$ cat src/rtl/avg_pool2x2_stream.sv
// avg_pool2x2_stream: 2x2 stride-2 FP16 pooling over a raster stream, mean or max
module avg (
  input  logic [15:0] a,
  input  logic [15:0] b,
  input  logic [15:0] c,
  input  logic [15:0] d,
  output logic [15:0] y
);
  logic signed [43:0] sum;
  logic [42:0] mag;
  logic [42:0] q;
  logic [5:0] p;
  logic [5:0] s;
  logic rnd;
  logic [16:0] bits;
  function automatic logic signed [43:0] fix(input logic [15:0] x);
    logic [43:0] m;
    m = (x[14:10] == 5'd0) ? 44'(x[9:0]) : (44'({1'b1, x[9:0]}) << (x[14:10] - 5'd1));
    return x[15] ? -$signed(m) : $signed(m);
  endfunction
  // exact fixed-point sum in units of 2^-24, divided by 4 by reinterpreting as 2^-26, then one RNE
  always_comb begin
    sum = fix(a) + fix(b) + fix(c) + fix(d);
    mag = sum[43] ? 43'(-sum) : 43'(sum);
    p = '0;
    for (int i = 0; i < 43; i++) p = mag[i] ? 6'(i) : p;
    s = (p >= 6'd12) ? p - 6'd10 : 6'd2;
    q = mag >> s;
    rnd = mag[s - 6'd1] && (q[0] || |(mag & ((43'd1 << (s - 6'd1)) - 43'd1)));
    bits = 17'({(p >= 6'd12) ? 5'(p - 6'd12) : 5'd0, 10'd0}) + 17'(q) + 17'(rnd);
    y = (bits >= 17'h07c00) ? {sum[43], 15'h7c00} : {sum[43], bits[14:0]};
  end
endmodule

module avg_pool2x2_stream #(
  parameter int IMG_W = 28,
  parameter int IMG_H = 28,
  parameter int POOL_MODE = 0
) (
  input  logic        clk,
  input  logic        rst,
  input  logic [15:0] in_data,
  input  logic        in_valid,
  output logic        in_ready,
  output logic [15:0] out_data,
  output logic        out_valid,
  input  logic        out_ready,
  output logic        frame_done
);
  localparam int CW = $clog2(IMG_W);
  localparam int RW = $clog2(IMG_H);
  logic [15:0] line_q [IMG_W];
  logic [CW-1:0] col_q, col_d;
  logic [RW-1:0] row_q, row_d;
  logic [15:0] left_q, left_d, out_data_q, out_data_d;
  logic [15:0] win_a, win_b, avg_y, max_y;
  logic out_valid_q, out_valid_d, last_q, last_d;
  logic acc, win, last_col, last_row;
  function automatic logic signed [16:0] key(input logic [15:0] x);
    return x[15] ? -$signed({2'b00, x[14:0]}) : $signed({2'b00, x[14:0]});
  endfunction
  avg u_avg (.a(win_a), .b(win_b), .c(left_q), .d(in_data), .y(avg_y));
  always_comb begin
    in_ready = !rst && (!out_valid_q || out_ready);
    acc = in_valid && in_ready;
    last_col = col_q == CW'(IMG_W - 1);
    last_row = row_q == RW'(IMG_H - 1);
    win = acc && row_q[0] && col_q[0];
    win_a = line_q[col_q & ~CW'(1)];
    win_b = line_q[col_q];
    max_y = win_a;
    max_y = (key(win_b) > key(max_y)) ? win_b : max_y;
    max_y = (key(left_q) > key(max_y)) ? left_q : max_y;
    max_y = (key(in_data) > key(max_y)) ? in_data : max_y;
    col_d = acc ? (last_col ? '0 : col_q + CW'(1)) : col_q;
    row_d = (acc && last_col) ? (last_row ? '0 : row_q + RW'(1)) : row_q;
    left_d = (acc && row_q[0] && !col_q[0]) ? in_data : left_q;
    out_valid_d = win || (out_valid_q && !out_ready);
    out_data_d = win ? ((POOL_MODE == 1) ? max_y : avg_y) : out_data_q;
    last_d = win ? (last_row && last_col) : last_q;
    frame_done = out_valid_q && out_ready && last_q;
  end
  always_ff @(posedge clk) begin
    if (rst) begin
      col_q <= '0;
      row_q <= '0;
      left_q <= '0;
      out_data_q <= '0;
      out_valid_q <= 1'b0;
      last_q <= 1'b0;
    end else begin
      col_q <= col_d;
      row_q <= row_d;
      left_q <= left_d;
      out_data_q <= out_data_d;
      out_valid_q <= out_valid_d;
      last_q <= last_d;
    end
  end
  always_ff @(posedge clk) if (acc && !row_q[0]) line_q[col_q] <= in_data;
  assign out_data = out_data_q;
  assign out_valid = out_valid_q;
endmodule
$ cat config.mk
export PLATFORM = ihp-sg13g2
export DESIGN_NAME = avg_pool2x2_stream
export DESIGN_NICKNAME = d
export VERILOG_FILES = /design/src/rtl/avg_pool2x2_stream.sv
export SDC_FILE = /design/constraint.sdc
export NUM_CORES = 2
export LEC_CHECK = 0
export BUFFER_PORTS_ARGS = -buffer_cell sg13g2_buf_4
export CAP_MARGIN = 30
export CORE_UTILIZATION = 35
export CTS_CLUSTER_SIZE = 8
export DETAILED_ROUTE_END_ITERATION = 7
export GPL_TIMING_DRIVEN = 0
export MAX_ROUTING_LAYER = Metal4
export PLACE_DENSITY = 0.49
export SLEW_MARGIN = 5
export SYNTH_ARGS = -nofsm -noshare
export SYNTH_HDL_FRONTEND = slang
export SYNTH_SLANG_ARGS = --single-unit
$ cat constraint.sdc
create_clock -name clk -period 7.21 [get_ports clk]
set_input_delay 0.721 -clock clk [delete_from_list [all_inputs] [get_ports clk]]
set_output_delay 0.721 -clock clk [all_outputs]
set_load 0.02 [all_outputs]
==> out/qor.yml <==
run_status: "finished, violations left"
failed_checks: "max-fanout violations, negative setup slack"
postRouteWirelength_mm: 388.8
whs_ns: 0.2797
fin_worst_skew_ns: 0.05059
grt_pass1_wl_mm: 535.5
taps: 0
clockBufferDepth: 3
relSlewSlack_pct: 67.30
layout_setup_ws_ns: -2.924
synth.yosys.warnings: 1
ant_nets: 0
grt_use_total_pct: 19.91
wl_per_cell_um: 42.38
synth_seq_cells: 497
clkSinkCount: 497
dr.first_iter.drc_count: 5846
cts_tree: "done"
dpl.hpwl_mm: 322.8
antenna_found_initial: 5
dr_total_vias: 64008
drt_first_pass_iters: 7
clockRootBuffer: "buf_16"
insertion_delay_ns: 0.38
grt_pass1_vias: 61756
fin_crit_sh_pct: 140.6
r2r_cells: 81
slew_viol_final: 0
hold_violations: 0
cts_made_buffers: 80
die_w_um: 577.8
synth_area_per_cell_sq_um: 13.42
setup_viol: 16
r2r_slack_ns: -2.92
rsz0062_at_grt: "true"
io_buffer_count: 21
crit_required_ns: 7.41
synth_top_cell_by_area: "dfrbpq_1"
final_nets: 9191
die_h_um: 577.8
final_area_sq_um: 122000
synth_cell_type_count: 42
fill_cells: 18806
hold_start: "line_q[16][11]$_DFFE_PP_"
synthCells: 7681
grt_overflow: 0
die_area_sq_um: 333800
initial_core_util_pct: 35.17
clk_pin_slew_ns: 0.03
cp-endpoint: "out_data[5]$_SDFFE_PP0P_"
synth_mux_area_share_pct: 14.43
critPathLaunchType: "flop"
rows: 143
fmax_mhz: 98.68
path_class: "flop to flop"
place_congestion: 0.7027
place_area_sq_um: 110400
synth_comb_area_leader: "simple AND/OR/NAND/NOR gates"
r2r-end: "out_data[5]$_SDFFE_PP0P_"
slowest_delay_ns: 0.52
drc: 0
hold_path_class: "flop to flop"
synth_seq_area_share_pct: 23.61
synth.top_cell.area_share_pct: 23.61
ys_top_cells_by_area: "dfrbpq_1 (24%), mux2_1 (10%), nand2_1 (5.7%)"
core_area_sq_um: 293200
cts_htree_levels: 4
synth_area_sq_um: 103100
drive_gt1_share_pct: 13.57
cp-end-kind: "flop"
grt_max_degree: 17
cp_max_fo: 8
synth_xor_area_share_pct: 5.645
cp_slowest_cell: "a221oi_1"
synth_compound_area_share_pct: 16.13
cp_common_cell: "buf_2"
fin_crit_ns: 10.13
syn2layout_area_growth_pct: 18.34
hold_buffers: 0
maxCapViolations: 0
synth-simple-area-share_pct: 26.27
routed_via_density: 6.978
drv_fanout: 1
arrival_ns: 10.34
io_pins: 39
tightest_slew_ns: 0.8198
-- placed cells by master (no fill, tap or decap), types with 330 or more instances in the layout --
master       n
buf_1     1275
nand2_1    784
o21ai_1    614
mux2_1     557
tiehi      497
dfrbpq_1   496
nor2_1     473
buf_2      442
a21oi_1    387
nand3_1    330
-- flip-flops by register name, indices dropped and copies added (netlist names), named ones only --
name,cells
col_q,5
last_q,1
left_q,16
line_q,448
out_data,16
out_valid,1
row_q,5
-- cells by family after synthesis --
family,after synthesis
and+or+nand+nor,3020
AOI/OAI and AO/OA,1599
buffers and inverters,1473
muxes,690
DFF,497
xor gates and xnor gates,401
other,1
-- cell usage after synthesis, drive strengths merged --
| master | count |
|---|---|
| nand2b | 163 |
| nand4 | 171 |
| buf | 1332 |
| inv | 141 |
| and3 | 93 |
| xnor2 | 289 |
| or3 | 68 |
| nand3 | 330 |
| a21oi | 426 |
| mux2 | 572 |
| nor2b | 99 |
| dfrbpq | 497 |
| nor3 | 215 |
| nand2 | 815 |
| a21o | 200 |
| a221oi | 201 |
| nor4 | 111 |
| or4 | 38 |
| and2 | 209 |
| a22oi | 158 |
| tiehi | 1 |
| mux4 | 118 |
| nand3b | 57 |
| and4 | 69 |
| o21ai | 614 |
| xor2 | 112 |
| nor2 | 493 |
| or2 | 89 |
-- layout make-up --
| type | instances | area [sq um] | area share, % |
|---|---|---|---|
| Antenna cell | 1 | 5.443 | 0.004461 |
| Multi-Input combinational cell | 5710 | 65250 | 53.48 |
| Tie cell | 497 | 3607 | 2.956 |
| Timing Repair Buffer | 960 | 10160 | 8.330 |
| Clock inverter | 1 | 5.443 | 0.004461 |
| Inverter | 141 | 780.2 | 0.6394 |
| Sequential cell | 497 | 24350 | 19.95 |
| Clock buffer | 82 | 3720 | 3.048 |
| Buffer | 1284 | 14140 | 11.59 |
-- critical path: cells and delay by family (launching register included) --
kind	cells	cell delay (ns)
compound gates	16	2.36
xor+xnor	2	0.25
buf+inv	45	5.23
flops	1	0.18
mux	2	0.33
simple gates	16	1.63
-- worst min path at each step --
stage          slack (ns)  cells after the start                        to
3_5_place_dp         0.28                      2  line_q[13][15]$_DFFE_PP_
5_1_grt              0.29                      2  line_q[13][15]$_DFFE_PP_
4_1_cts              0.28                      2  line_q[13][15]$_DFFE_PP_
6_report             0.28                      2  line_q[16][11]$_DFFE_PP_
3_3_place_gp         0.27                      2  line_q[13][15]$_DFFE_PP_
2_1_floorplan        0.26                      2  line_q[13][15]$_DFFE_PP_
-- through the flow --
stage	util [%]	worst slack, ns	setup TNS [ns]	instances
after floorplan	-	-0.2786	-3.282	8177
after global placement	36.62	-3.773	-56.40	8198
after detailed placement	37.65	-8.050	-123.95	8614
after CTS	41.21	-2.602	-38.24	9104
after global routing	41.62	-3.382	-50.51	9172
final	41.62	-2.924	-43.31	9173
-- what timing repair did --
item,4_1_cts,5_1_grt
pin swaps,241,122
setup buffers,451,84
gates resized for setup,601,93
endpoints found under the setup margin,16,16
-- routing by layer --
layer / vias to the layer above / track usage (%) / wire length [um]
Metal5: - / - / 0
Metal4: 0 / 0.7869 / 28790
Metal3: 3353 / 24.35 / 181300
Metal2: 31102 / 33.54 / 178600
Metal1: 29553 / - / -
Power is not shown: default switching activity piles up to over one toggle a cycle in this logic, so the estimate is an artifact.
